**config.mk**
```make
export PLATFORM = asap7
export DESIGN_NAME = sequential_divider_taint
export DESIGN_NICKNAME = d
export VERILOG_FILES = /design/src/rtl/sequential_divider_taint.sv
export SDC_FILE = /design/constraint.sdc
export NUM_CORES = 1
export LEC_CHECK = 0
export ABC_AREA = 1
export BUFFER_PORTS_ARGS = -buffer_cell BUFx4_ASAP7_75t_R
export CORE_UTILIZATION = 50
export CORNER = TC
export DETAILED_ROUTE_END_ITERATION = 10
export MAX_ROUTING_LAYER = M5
export PLACE_DENSITY = 0.85
export SYNTH_ARGS = -nofsm -noshare
export SYNTH_HDL_FRONTEND = slang
export SYNTH_SLANG_ARGS = --single-unit
```
**constraint.sdc**
```tcl
# times in ps, capacitances in fF
create_clock -name clk -period 335 [get_ports clk]
set_clock_uncertainty 10 [all_clocks]
set_input_delay 50.25 -clock clk [delete_from_list [all_inputs] [get_ports clk]]
set_output_delay 50.25 -clock clk [all_outputs]
set_load 5 [all_outputs]
```
**src/rtl/sequential_divider_taint.sv**
```systemverilog
// sequential_divider_taint: restoring unsigned divider with taint tracking; DIVIDER_PRECISE_TAINT_EN selects per-iteration taint
module sequential_divider_taint #(
  parameter int WIDTH = 8
) (
  input  logic             clk,
  input  logic             rst,
  input  logic             start,
  input  logic             start_t,
  input  logic [WIDTH-1:0] dividend,
  input  logic [WIDTH-1:0] dividend_t,
  input  logic [WIDTH-1:0] divisor,
  input  logic [WIDTH-1:0] divisor_t,
  output logic [WIDTH-1:0] quotient,
  output logic [WIDTH-1:0] quotient_t,
  output logic [WIDTH-1:0] remainder,
  output logic [WIDTH-1:0] remainder_t,
  output logic             quotientDone,
  output logic             quotientDone_t
);
  localparam int CW = $clog2(WIDTH);
  typedef enum logic [1:0] {IDLE, ITER, DONE} state_t;
  state_t state, state_n;
  logic [CW-1:0] cnt;
  logic [WIDTH-1:0] r, q, dvs;
  logic [WIDTH:0] sh;
  logic ge, ctrl_taint;
  assign sh = {r, q[WIDTH-1]};
  assign ge = sh >= {1'b0, dvs};
`ifdef DIVIDER_PRECISE_TAINT_EN
  logic [WIDTH-1:0] r_t, q_t, dvs_t;
  logic [WIDTH:0] sh_t;
  logic cmp_t;
  assign sh_t = {r_t, q_t[WIDTH-1]};
  assign cmp_t = |sh_t | |dvs_t;
`else
  logic dt;
`endif
  always_ff @(posedge clk or posedge rst)
    if (rst) state <= IDLE;
    else state <= state_n;
  always_comb begin
    state_n = state;
    state_n = state == IDLE ? (start ? ITER : IDLE) :
              state == ITER ? (cnt == CW'(WIDTH - 1) ? DONE : ITER) : IDLE;
  end
  always_ff @(posedge clk or posedge rst) begin
    if (rst) begin
      cnt <= '0;
      r <= '0;
      q <= '0;
      dvs <= '0;
      ctrl_taint <= 1'b0;
      quotient <= '0;
      quotient_t <= '0;
      remainder <= '0;
      remainder_t <= '0;
      quotientDone <= 1'b0;
      quotientDone_t <= 1'b0;
`ifdef DIVIDER_PRECISE_TAINT_EN
      r_t <= '0;
      q_t <= '0;
      dvs_t <= '0;
`else
      dt <= 1'b0;
`endif
    end else begin
      if (state == IDLE) ctrl_taint <= start_t;
      quotientDone <= state == DONE;
      quotientDone_t <= state == DONE && ctrl_taint;
      if (state == IDLE && start) begin
        cnt <= '0;
        r <= '0;
        q <= dividend;
        dvs <= divisor;
`ifdef DIVIDER_PRECISE_TAINT_EN
        r_t <= '0;
        q_t <= dividend_t;
        dvs_t <= divisor_t;
`else
        dt <= |dividend_t | |divisor_t;
`endif
      end
      if (state == ITER) begin
        cnt <= cnt + 1'b1;
        r <= WIDTH'(ge ? sh - {1'b0, dvs} : sh);
        q <= {q[WIDTH-2:0], ge};
`ifdef DIVIDER_PRECISE_TAINT_EN
        q_t <= {q_t[WIDTH-2:0], cmp_t};
        r_t <= (cmp_t || (ge && |dvs_t)) ? '1 : sh_t[WIDTH-1:0];
`endif
      end
      if (state == DONE) begin
        quotient <= q;
        remainder <= r;
`ifdef DIVIDER_PRECISE_TAINT_EN
        quotient_t <= ctrl_taint ? '1 : q_t;
        remainder_t <= ctrl_taint ? '1 : r_t;
`else
        quotient_t <= {WIDTH{ctrl_taint | dt}};
        remainder_t <= {WIDTH{ctrl_taint | dt}};
`endif
      end
    end
  end
endmodule
```
## After elaboration in Yosys (flattened, before gate mapping)

Cells that the tools add are included.
Widths: inputs -> output; s select.

- Flip-flop bits (word level): 50
- Bits of input ports: 36
- Output and inout port bits: 34
- Word-level logic and storage cells: 37

- $add $sub $neg: 2
- Order comparisons: 1
- Eq/ne operators: 3
- Multiplexer cells: 11
- Bitwise gates (word level): 2
- Reduce and logical (&&, ||, !) cells: 6

Operator list:

| operator | number |
|---|---|
| $mux 8 | 5 |
| $reduce_or 8->1 | 2 |
| $ge 9x8->1 | 1 |
| $sub 8x8->8 | 1 |
| $mux 2 | 3 |
| $mux 3 | 2 |
| $add 3x1->3 const B | 1 |
| $eq 3x3->1 const B | 1 |
| $eq 2x1->1 const B | 1 |
| $eq 2x2->1 const B | 1 |
| $logic_and 1x1->1 | 2 |
| $logic_not 2->1 | 1 |
| $or 1x1->1 | 2 |
| $reduce_bool 2->1 | 1 |
| $mux 1 | 1 |

## Logic depth before layout (Yosys ltp)

Gate-level depths: netlist (run 1).

- Depth after elaboration: 4
- Mapped depth: 10
- Depth with buffers taken out: 10

## Least setup slack after synthesis (run 1)

OpenSTA, ideal clock, no wires.

- Kind: register -> register
- Start point: register r[0]
- End point: register r[5]
- Library setup time: 26.0 ps
- Arrival: 265.0 ps
- Data required time: 299.0 ps
- Setup slack: 34.0 ps
- Stages on the path, launching flop included: 10
- Path buffers: 0
- Period minus slack after synthesis: 301.0 ps
- Cell sequence: DFFASRHQNx1 -> INVx2 -> NAND2x1 -> AND2x4 -> AOI21x1 -> AOI21x1 -> INVx2 -> AOI21x1 -> NOR2x1 -> OAI21x1

- Longest elaborated chain between the ends: 3
- Elaborated cells between the ends (all ways): 4
- Classes of those cells: add/sub (1); order compare (1); mux (2)

RTL lines:

| what | RTL line | RTL |
|---|---|---|
| start: declaration | 24 | `logic [WIDTH-1:0] r, q, dvs;` |
| start signal: assignment | 85 | `r <= WIDTH'(ge ? sh - {1'b0, dvs} : sh);` |
| $sub 8x8->8 / $ge 9x8->1 (equally long branches) | 85, 28 |  |
| $mux 8 * | 85 |  |
| $mux 8 * | 83 | `if (state == ITER) begin` |

Mark *: on every way between the ends. The rest lies on a longest branch, timed or not.
A chain may end at the register's enable or synchronous reset.

## Worst setup path in the final report (run 1)

- Start point: register r[5]
- End point: register r[0]

- Longest elaborated chain between the ends: 3

RTL lines:

| what | RTL line | RTL |
|---|---|---|
| $ge 9x8->1 | 28 | `assign ge = sh >= {1'b0, dvs};` |
| $mux 8 | 85 |  |
| $mux 8 | 83 |  |

Every way passes these cells.

==> results of run 1 <==
-- per-stage QoR --
stage | hold WS (ps) | cell area, sq um | power, mW
2_1_floorplan | 48.1 | 47.0 | 1.18
3_3_place_gp | 56.8 | 55.1 | 1.32
3_5_place_dp | 57.6 | 55.1 | 1.34
4_1_cts | 0.209 | 56.0 | 1.43
5_1_grt | 0.168 | 56.6 | 1.49
6_report | 3.01 | 56.6 | 1.43
-- state kept, by name, summed over array words and instances, names as in the netlist --
name,cells
dvs,8
quotient,8
quotientDone,1
r,8
ctrl_taint,1
state,2
remainder,8
q,8
remainder_t,1
cnt,3
quotientDone_t,1
dt,1
-- layer usage --
layer | track usage, % | vias up
M3 | 16.0 | 191
M7 | - | -
M1 | - | 1244
M6 | - | 0
M5 | 2.74 | 0
M4 | 1.98 | 54
M2 | 18.4 | 1675
-- Yosys cell counts, types with 2 or more instances --
library cell	number	area, sq um
BUFx2_ASAP7_75t_R	20	1.46
OR3x1_ASAP7_75t_R	4	0.350
AO21x1_ASAP7_75t_R	34	2.97
OA21x2_ASAP7_75t_R	2	0.204
INVx1_ASAP7_75t_R	50	2.19
INVx4_ASAP7_75t_R	2	0.175
BUFx3_ASAP7_75t_R	2	0.175
NAND2x2_ASAP7_75t_R	5	0.729
NAND3x1_ASAP7_75t_R	2	0.321
INVx2_ASAP7_75t_R	7	0.408
XOR2x2_ASAP7_75t_R	7	1.12
DFFASRHQNx1_ASAP7_75t_R	50	19.0
AND2x2_ASAP7_75t_R	3	0.262
AND3x1_ASAP7_75t_R	3	0.262
OR4x1_ASAP7_75t_R	3	0.306
OAI21x1_ASAP7_75t_R	24	2.80
OA211x2_ASAP7_75t_R	5	0.583
XNOR2x1_ASAP7_75t_R	2	0.350
NOR2x1_ASAP7_75t_R	59	5.16
AOI21x1_ASAP7_75t_R	11	1.28
INVx3_ASAP7_75t_R	2	0.146
AO32x1_ASAP7_75t_R	4	0.467
NAND2x1_ASAP7_75t_R	31	2.71
-- where the power goes --
group          leakage, nW  switching (mW)  internal (mW)
sequential            8.49          0.0793          0.286
clock                0.946          0.0567         0.0373
combinational         28.9           0.564          0.410
total                 38.3           0.700          0.734
-- worst max-delay path, stage by stage, from the launching register on --
cell                     delay, ps
DFFASRHQNx1_ASAP7_75t_R         85
INVx4_ASAP7_75t_R               21
NOR2x1_ASAP7_75t_R              23
NOR2x2_ASAP7_75t_R              20
AND4x1_ASAP7_75t_R              39
INVx1_ASAP7_75t_R               13
OAI21x1_ASAP7_75t_R             47
NOR2x1_ASAP7_75t_R              28
OAI21x1_ASAP7_75t_R             17
-- timing repair --
| item | CTS | global route |
|---|---|---|
| hold endpoints to repair | 2 | 5 |
| setup buffers | 0 | 2 |
| setup endpoints to repair | 0 | 3 |
| resized for setup | 0 | 0 |
| hold buffers | 2 | 5 |
-- kinds of logic after synthesis --
| logic type | Yosys count | share of synthesized area (%) |
|---|---|---|
| buffers and inverters | 85 | 10.7 |
| AND/OR/NAND/NOR | 114 | 23.7 |
| flip-flops | 50 | 42.3 |
| XOR/XNOR | 10 | 3.64 |
| adder cells (fa/ha/maj) | 1 | 0.455 |
| other | 1 | 0.0975 |
| AO/OA/AOI/OAI | 82 | 19.1 |
-- how the worst max path moves through the flow --
stage / from / endpoint / slack (ps) / cells past startpoint
finish: r[5] / r[0] / 10 / 8
detailed placement: r[3] / r[7] / 13 / 9
global route: r[5] / r[0] / -0.1 / 8
floorplan: r[0] / r[5] / 34 / 9
CTS: r[3] / r[7] / 8 / 9
global placement: r[3] / r[6] / 20 / 9
-- final cells by class --
| class | count | area (sq um) |
|---|---|---|
| clock buffers | 7 | 0.714 |
| clock inverters | 1 | 0.102 |
| fillers | 422 | 29.6 |
| inverters | 61 | 2.93 |
| multi-input cells | 207 | 21.0 |
| flip-flops and latches | 50 | 19.0 |
| well taps | 68 | 1.98 |
| tie cells | 50 | 2.19 |
| repair buffers | 88 | 8.72 |
==> impl_summary.md, run 1 <==
Status
The flow ran to the end, and the final reports show no timing, DRC or antenna violations.

Worst hold path
The worst hold-check path type is input pin to flip-flop. For hold timing, the worst endpoint is dvs[5]. The beginning of the worst hold path is divisor[5]. The depth of the worst hold-timing path is 2.

Worst setup path
Data on the critical path is required at its endpoint by 363 ps. The worst setup path is of the flip-flop to flip-flop kind. The reg-to-reg setup timing slack is 10 ps. The worst setup path is captured at a flip-flop. The worst endpoint data arrival time is 353 ps.

The biggest fanout along the worst timing path is 9. The worst setup path is launched from a flip-flop. The startpoint identified for the worst register-to-register timing path is r[5].

The worst flop-to-flop path endpoint is r[0]. For the worst flop-to-flop path, the logic depth is 8.

Die
Pin placement for this block handled 70 I/O pins. The row count is 34. The die width is 11.5 um.

The starting density of the core is 52.0%. The area of the core region is 86.3 sq um. The chip height is 11.5 um.

The die covers 132 sq um.

Finish
In the final layout, the share of cells above drive strength 1 is 28.7%. The number of antenna diodes in the final layout is 0. The count of placed standard cells in the final layout, fillers left out is 532. The final-stage net count is 500.

Leaving out fill and tap cells, the most frequent cell in the layout is BUFx4_ASAP7_75t_R. At the end of the flow the core is filled with cells to 65.7%. The area growth from synthesis to layout is 26.3%.

The top cell types in the final layout, fill and taps aside, are 69 x BUFx4_ASAP7_75t_R, 59 x NOR2x1_ASAP7_75t_R, 50 x DFFASRHQNx1_ASAP7_75t_R, 50 x TIEHIx1_ASAP7_75t_R, 49 x INVx1_ASAP7_75t_R.

Yosys
The flop and latch count out of synthesis is 50. The fraction of registers with async set/reset is 100%. The mean cell area of the mapped netlist is 0.131 sq um. The predominant post-synthesis flop cell is DFFASRHQNx1_ASAP7_75t_R.

The netlist uses 34 different library cells. Synthesis produced a netlist whose cell count is 343. For this run, the number of Yosys warnings is 1. The fraction of the yosys area taken by sequential cells is 42.3%.

The mapped cell area is 44.8 sq um.

Global routing
The via count of the first global-routing pass was 3018. Entering global routing, the biggest net connects 51 pins. The first global-routing pass estimated 1.41 mm of wire. The global routing usage summed across all routing layers is 10.4%. The total overflow left after global routing is 0.

Clock tree
For this design, the sink count on the clock tree is 50. The tree is rooted in a BUFx2_ASAP7_75t_R. The H-tree generated during clock tree synthesis spans 2 levels. Clock latency on the worst-skew pair, taken at its later pin, is 57 ps. The number of buffers on the longest clock path is 2.

The clock tree from TritonCTS is done. The clock-pin slew of the registers on the worst-case setup and hold paths is 45 ps. The number of buffers created by CTS is 5.

Routing
The M3 wire length is 405 um. The detail-routed net length per standard cell is 1.56 um. For this run, design rule violations remaining after detail routing come to 0. In the routed layout, each cell is associated on average with a via count of 5.95.

The wire length reported by the detailed router is 831 um. Before antenna repair, the detailed router went through 3 iterations. After the first detailed-routing iteration, the DRC count stood at 114. For this block, the via count after detailed routing is 3164.

The detailed router used layers up to and including M5. The detail route stage leaves a number of antenna-violating nets equal to 0. The post-route M2 wirelength is 308 um. The sum of M4 wire segment lengths after detailed routing is 74 um.

STA
Headroom to the max-slew limit came out at 30.8%. For the pin with the worst max-slew slack, the measured transition is 221 ps. The final critical-path setup slack is 10.2 ps. The final number of hold-violating endpoints is 0.

The time the final worst path needs with I/O delays and setup is 325 ps. The top achievable clock speed is 3.08 GHz. The number of pins exceeding their max-slew limit in the final report is 0. The share of the cycle needed by the critical path after routing is 97.0%. The total negative setup slack is 0 ps.

Setup repair after global routing could not meet its margin everywhere. The number of failing setup endpoints in the final timing report is 0.

Pwr
For this design the static power due to leakage is 38.3 nW. The maximum vdd ir drop is 6.86 mV. For this design the ratio of total power to cell area is 25300 nW/um^2.

Flow run
The number of max-cap violations is 0.

Placement
At the end of routability-driven placement, the weighted congestion stood at 0.611. After legalization and detailed placement, the total HPWL measured 671 um. Once placement completed, the tool counted placed cells totaling 515. Buffers placed on the I/O ports in this run total 69. Prior to clock tree synthesis, the placed netlist has a worst setup slack of 13.4 ps.
Note: power is estimated with default switching activity, not from simulation.
==> run 2, diff against run 1 <==
--- a/config.mk
+++ b/config.mk
@@ -7,6 +7,7 @@
 export LEC_CHECK = 0
 export ABC_AREA = 1
 export BUFFER_PORTS_ARGS = -buffer_cell BUFx4_ASAP7_75t_R
+export CORE_ASPECT_RATIO = 1.5
 export CORE_UTILIZATION = 50
 export CORNER = TC
 export DETAILED_ROUTE_END_ITERATION = 10
@@ -15,3 +16,4 @@
 export SYNTH_ARGS = -nofsm -noshare
 export SYNTH_HDL_FRONTEND = slang
 export SYNTH_SLANG_ARGS = --single-unit
+export TNS_END_PERCENT = 50
==> impl_summary.md, run 2 (same netlist as run 1, synthesis figures left out) <==
Worst setup path
The biggest fanout along the worst timing path is 8 (-1). The critical path required time came to 369 ps (+6 ps). The category of the most critical setup path is flip-flop to flip-flop.

The kind of capture point of the worst setup path is a flip-flop. The worst endpoint data arrival time is 341 ps (-12 ps). STA classifies the critical path startpoint as a flip-flop.

Finish
The library cells used most frequently in the layout, excluding fill and tap cells, are 74 x BUFx4_ASAP7_75t_R, 59 x NOR2x1_ASAP7_75t_R, 50 x DFFASRHQNx1_ASAP7_75t_R, 50 x TIEHIx1_ASAP7_75t_R, 49 x INVx1_ASAP7_75t_R. The storage element area was 19.0 sq um (unchanged). The multi-input gate area in the final layout is 21.0 sq um (unchanged). The number of fill cells was 474 (+12%). The fraction of layout instances using a drive strength above 1 is 28.0% (-0.62 points). Compared with the post-synthesis result, the final layout area differs by 26.9%. The most common cell after layout, fill and taps aside is BUFx4_ASAP7_75t_R.

The final-stage net count is 497 (-0.60%). The antenna diode count was 0 (unchanged).

Routing
The remaining routing DRC violations was 0 (unchanged). The count of TritonRoute iterations in the first routing pass is 3 (unchanged). The wire length reported by the detailed router is 855 um (+2.9%). The via count normalized by instance count is 5.80 (-2.5%). The first-iteration detailed-routing DRC count was 54 (-53%). The count of nets left with antenna violations after detail routing is 0 (unchanged). The detail-routed net length per standard cell is 1.57 um (+0.62%).

The total via count in the routed design is 3154 (-0.32%).

Flow run
The number of max-cap violations is 0 (unchanged).

Worst hold path
The tightest min-delay check is of the input pin to flip-flop type.

Global routing
The via count of the first global-routing pass is 3152 (+4.4%). The global-route wire length before repair is 1.43 mm (+1.1%). The M4 layer usage reported by global route came to 2.05% (+0.071 points). After global routing, the most crowded layer is M3. The M2 track utilization from global routing is 14.8% (-3.5 points). The global routing usage summed across all routing layers is 10.8% (+0.39 points). The maximum number of pins on one net before global-route repair is 51 (unchanged). The remaining global-route overflow was 0 (unchanged). The M3 usage is 20.0% (+4.0 points).

STA
Setup repair after global routing left no endpoint under its margin. The number of failing setup endpoints in the final timing report was 0 (unchanged). The final number of hold-violating endpoints was 0 (unchanged). The total negative setup slack was 0 ps (unchanged). The post-route worst hold slack is 5.27 ps (+2.26 ps).

The top achievable clock speed is 3.25 GHz (+5.7%). The slew at the pin closest to its max-slew limit is 222 ps (+0.447 ps). The number of pins exceeding their max-slew limit in the final report is 0 (unchanged). The worst relative slew slack is 30.7% (-0.14 points). The share of the cycle needed by the critical path after routing is 91.7% (-5.2 points). The time the final worst path needs with I/O delays and setup is 307 ps (-17.5 ps).

Pwr
The maximum vdd ir drop was 8.00 mV (+17%). The power after layout is 1.45 mW (+1.5%). The cell leakage power is 38.2 nW (-0.39%). The power density of the placed cells was 25600 nW/um^2 (+1.0%).

Clock tree
The root buffer cell is BUFx4_ASAP7_75t_R. The clock latency reported for the late side of the worst-skew pair is 59 ps (+2 ps). The clock tree from TritonCTS is done. The number of H-tree branching levels is 2 (unchanged). The number of buffers on the longest clock path came to 2 (unchanged). The number of buffers inserted for hold repair after clock tree synthesis is 0 (-2). The clock net sink count is 50 (unchanged). The buffers inserted during post-CTS setup optimization is 0 (unchanged). The number of cells upsized or downsized after cts is 0 (unchanged). The number of buffers created by CTS is 5 (unchanged).

The clock-pin slew of the registers on the worst-case setup and hold paths came to 28 ps (-17 ps).

Status
The flow ran to the end, and the final reports show no timing, DRC or antenna violations.

Die
The die width is 9.73 um (-15%). The die footprint is 132 sq um (+0.59%). The starting density of the core was 51.6% (-0.42 points). The chip height came to 13.6 um (+19%). The I/O pin total came to 70 (unchanged).

The row count came to 42 (+24%). The area of the core region came to 87.0 sq um (+0.81%).

Placement
The placed wire-length estimate is 696 um (+3.8%). The placer's final routability congestion estimate was 0.612 (+0.11%). The number of port buffers was 69 (unchanged).
==> run 2: cell type report <==
type	instances	area share [%]
timing repair buffer	85	14.9
tap	84	4.31
multi-input combinational	207	37.0
clock buffer	6	1.26
sequential	50	33.3
inverter	61	5.15
tie	50	3.84
clock inverter	1	0.205
==> run 2: report_power, final <==
group | total [mW] | switching (mW) | internal, mW
sequential | 0.362 | 0.0746 | 0.287
clock | 0.0991 | 0.0572 | 0.0419
combinational | 0.994 | 0.572 | 0.422
total | 1.45 | 0.703 | 0.751
==> run 2: critical path, stage by stage (launching register included) <==
cell and delay, ps:
DFFASRHQNx1_ASAP7_75t_R 82, INVx4_ASAP7_75t_R 22, NAND2x1_ASAP7_75t_R 18, NAND2x1_ASAP7_75t_R 25, NOR2x1_ASAP7_75t_R 16, NAND2x1_ASAP7_75t_R 17, OAI21x1_ASAP7_75t_R 12, AOI21x1_ASAP7_75t_R 43
NOR2x1_ASAP7_75t_R 28, OAI21x1_ASAP7_75t_R 17
==> run 2: metrics by stage <==
stage	instances	setup slack [ps]	cell area (sq um)	utilization [%]
after floorplan	392	34.0	47.0	-
after global placement	537	31.8	56.1	64.5
after detailed placement	537	25.1	56.1	64.5
after CTS	544	27.3	56.9	65.4
after global routing	544	16.3	56.9	65.4
final	544	27.6	56.9	65.4
==> run 2: worst paths after layout <==
path	depth (start not counted)	end	startpoint	slack, ps
max	9	r[5]	r[5]	28
min	2	dvs[3]	divisor[3]	5
max reg2reg	9	r[5]	r[5]	28
min reg2reg	2	quotientDone_t	ctrl_taint	59
max in group asynchronous	2	remainder[0]	rst	235
min in group asynchronous	2	quotientDone	rst	36
==> run 2: metal layers <==
metal | wire length [um] | share of wire, % | vias to the layer above
M7 | 0 | 0 | -
M1 | - | - | 1237
M6 | 0 | 0 | 0
M4 | 59 | 6.9 | 48
M3 | 487 | 57 | 178
M5 | 46 | 5.4 | 0
M2 | 261 | 31 | 1691
==> run 3, diff against run 2 <==
--- a/config.mk
+++ b/config.mk
@@ -7,12 +7,12 @@
 export LEC_CHECK = 0
 export ABC_AREA = 1
 export BUFFER_PORTS_ARGS = -buffer_cell BUFx4_ASAP7_75t_R
-export CORE_ASPECT_RATIO = 1.5
-export CORE_UTILIZATION = 50
+export CORE_MARGIN = 2.5
+export CORE_UTILIZATION = 56
 export CORNER = TC
 export DETAILED_ROUTE_END_ITERATION = 10
 export MAX_ROUTING_LAYER = M5
-export PLACE_DENSITY = 0.85
+export PLACE_DENSITY = 0.92
 export SYNTH_ARGS = -nofsm -noshare
 export SYNTH_HDL_FRONTEND = slang
 export SYNTH_SLANG_ARGS = --single-unit
==> impl_summary.md, run 3 (same netlist as run 1, synthesis figures left out) <==
Status
The flow ran to the end, and the final reports show no timing, DRC or antenna violations.

STA
The worst relative slew slack is 34.3% (+3.7 points). The post-route worst hold slack is 9.09 ps (+3.82 ps). The slew at the pin closest to its max-slew limit was 210 ps (-11.8 ps). Setup repair after global routing left no endpoint under its margin. The top achievable clock speed came to 3.09 GHz (-5.0%). The time the final worst path needs with I/O delays and setup is 324 ps (+16.2 ps). The number of pins exceeding their max-slew limit in the final report is 0 (unchanged). The final critical-path setup slack was 11.4 ps (-16.2 ps).

The share of the cycle needed by the critical path after routing was 96.6% (+4.8 points). The number of failing setup endpoints in the final timing report is 0 (unchanged). The total negative setup slack came to 0 ps (unchanged). The final number of hold-violating endpoints came to 0 (unchanged).

Routing
The post-route M2 wirelength is 294 um (+13%). The count of nets left with antenna violations after detail routing is 0 (unchanged). The first-iteration detailed-routing DRC count is 84 (+56%). The total via count in the routed design was 3222 (+2.2%). The detail-routed net length per standard cell is 1.76 um (+12%).

The count of TritonRoute iterations in the first routing pass came to 4 (+1). The remaining routing DRC violations is 0 (unchanged). The M3 wire length is 450 um (-7.6%).

The sum of M4 wire segment lengths after detailed routing is 117 um (+98%). The via count normalized by instance count is 6.01 (+3.7%). The wire length reported by the detailed router was 942 um (+10%).

Die
The die width is 13.9 um (+43%). The row count is 32 (-24%). The chip height is 13.9 um (+2.6%). The I/O pin total is 70 (unchanged). The die footprint is 195 sq um (+47%). The starting density of the core is 58.3% (+6.7 points).

The area of the core region is 77.0 sq um (-11%).

Finish
The final-stage net count is 508 (+2.2%). In the layout the commonest cells are 69 x BUFx4_ASAP7_75t_R, 59 x NOR2x1_ASAP7_75t_R, 50 x DFFASRHQNx1_ASAP7_75t_R, 50 x TIEHIx1_ASAP7_75t_R, 49 x INVx1_ASAP7_75t_R. The synthesis-to-layout area growth is 27.4%.

The antenna diode count was 0 (unchanged). The most common cell after layout, fill and taps aside is BUFx4_ASAP7_75t_R. The fraction of layout instances using a drive strength above 1 is 29.9% (+1.8 points).

Pwr
The sequential power share is 25.0% (about the same). The maximum vdd ir drop is 6.83 mV (-15%). The switching fraction of total power came to 49.4% (+1.0 points). The net switching power figure is 716 uW (+1.8%).

The power density of the placed cells is 25400 nW/um^2 (-0.73%). The share of power burned in the clock network was 5.8% (-1.0 points). The cell leakage power is 38.6 nW (+1.0%). The combinational share of power is 69.2% (+0.9 points). The internal cell power is 734 uW (-2.3%).

Clock tree
The clock latency reported for the late side of the worst-skew pair is 60 ps (about the same). The number of cells upsized or downsized after cts came to 0 (unchanged). The clock-pin slew of the registers on the worst-case setup and hold paths is 53 ps (+25 ps).

The number of H-tree branching levels came to 2 (unchanged). The number of buffers created by CTS is 5 (unchanged). The clock tree from TritonCTS is done. The clock net sink count is 50 (unchanged).

The root buffer cell is BUFx2_ASAP7_75t_R. The number of buffers on the longest clock path was 2 (unchanged).

Worst setup path
The largest stage delay on the critical path is 88 ps (+5 ps). The biggest fanout along the worst timing path is 9 (+1). STA classifies the critical path endpoint as a flip-flop. The slowest cell on the critical path is DFFASRHQNx1_ASAP7_75t_R.

The count of buffering cells on the critical path with inverters included was 2 (+1). The category of the most critical setup path is flip-flop to flip-flop. The worst endpoint data arrival time is 353 ps (+12 ps). The family with the most delay on the worst path is simple AND/OR/NAND/NOR gates.

The kind of start point of the critical path is a flip-flop. Traced cell by cell, the critical path runs through INVx2, NOR2x1, NOR2x2, AND4x1, INVx1, OAI21x1, NOR2x1, OAI21x1. The critical path required time is 365 ps (-4 ps).

Placement
The placed wire-length estimate is 764 um (+9.7%). The number of port buffers was 69 (unchanged). The setup slack at placement is 16.8 ps (-8.37 ps). The placer's final routability congestion estimate came to 0.628 (+2.5%).

Global routing
The global routing usage summed across all routing layers is 7.67% (-3.1 points). The via count of the first global-routing pass is 3052 (-3.2%). The remaining global-route overflow is 0 (unchanged). The maximum number of pins on one net before global-route repair is 51 (unchanged). The global-route wire length before repair was 1.52 mm (+6.2%).

Worst hold path
The min-delay analysis places its worst path in the category input pin to flip-flop.

Flow run
The number of max-cap violations came to 0 (unchanged).
## run 3: power groups by stage
stage                     Combinational [mW]  Sequential, mW  Clock, mW
after floorplan                        0.814           0.366          0
after global placement                 0.973           0.370          0
after detailed placement               0.987           0.371          0
after CTS                              0.994           0.365     0.0837
after global routing                    1.05           0.368     0.0890
final                                   1.00           0.362     0.0841
## run 3: final timing paths
| kind | start | endpoint | slack, ps | depth (start not counted) |
|---|---|---|---|---|
| max | dvs[6] | r[3] | 11 | 8 |
| min | start_t | ctrl_taint | 9 | 3 |
| max reg2reg | dvs[6] | r[3] | 11 | 8 |
| min reg2reg | q[0] | quotient[0] | 54 | 2 |
| max in group asynchronous | rst | r[7] | 242 | 2 |
| min in group asynchronous | rst | remainder_t[0] | 30 | 2 |
## run 3: cell type report
type,instances,area [sq um]
clock inverters,3,0.510
flip-flops and latches,50,19.0
well taps,64,1.87
multi-input cells,207,21.0
fillers,358,19.8
tie cells,50,2.19
repair buffers,96,9.29
inverters,61,2.93
clock buffers,5,0.365
## run 3: worst register-to-register path: stages, from the launching register on
cell	delay, ps
DFFASRHQNx1_ASAP7_75t_R	88
INVx2_ASAP7_75t_R	19
NOR2x1_ASAP7_75t_R	22
NOR2x2_ASAP7_75t_R	17
AND4x1_ASAP7_75t_R	38
INVx1_ASAP7_75t_R	13
OAI21x1_ASAP7_75t_R	47
NOR2x1_ASAP7_75t_R	28
OAI21x1_ASAP7_75t_R	20
## run 3: routing by layer
metal	global-route usage [%]	share of wire (%)
M2	12.1	31
M3	11.6	48
M4	2.04	12
M5	3.13	8.5
M6	-	0
M7	-	0
## run 3: timing repair
| action | 4_1_cts | 5_1_grt |
|---|---|---|
| endpoints found under the hold margin | 6 | 2 |
| hold buffers | 6 | 2 |
| setup buffers | 0 | 3 |
| setup endpoints to repair | 0 | 1 |
## run 3: stage by stage
step,util [%],cells,instance area (sq um),power (mW)
detailed placement,72.0,517,55.4,1.36
floorplan,-,392,47.0,1.18
finish,74.2,536,57.1,1.45
CTS,73.7,531,56.7,1.44
global placement,72.0,517,55.4,1.34
global route,74.2,536,57.1,1.51
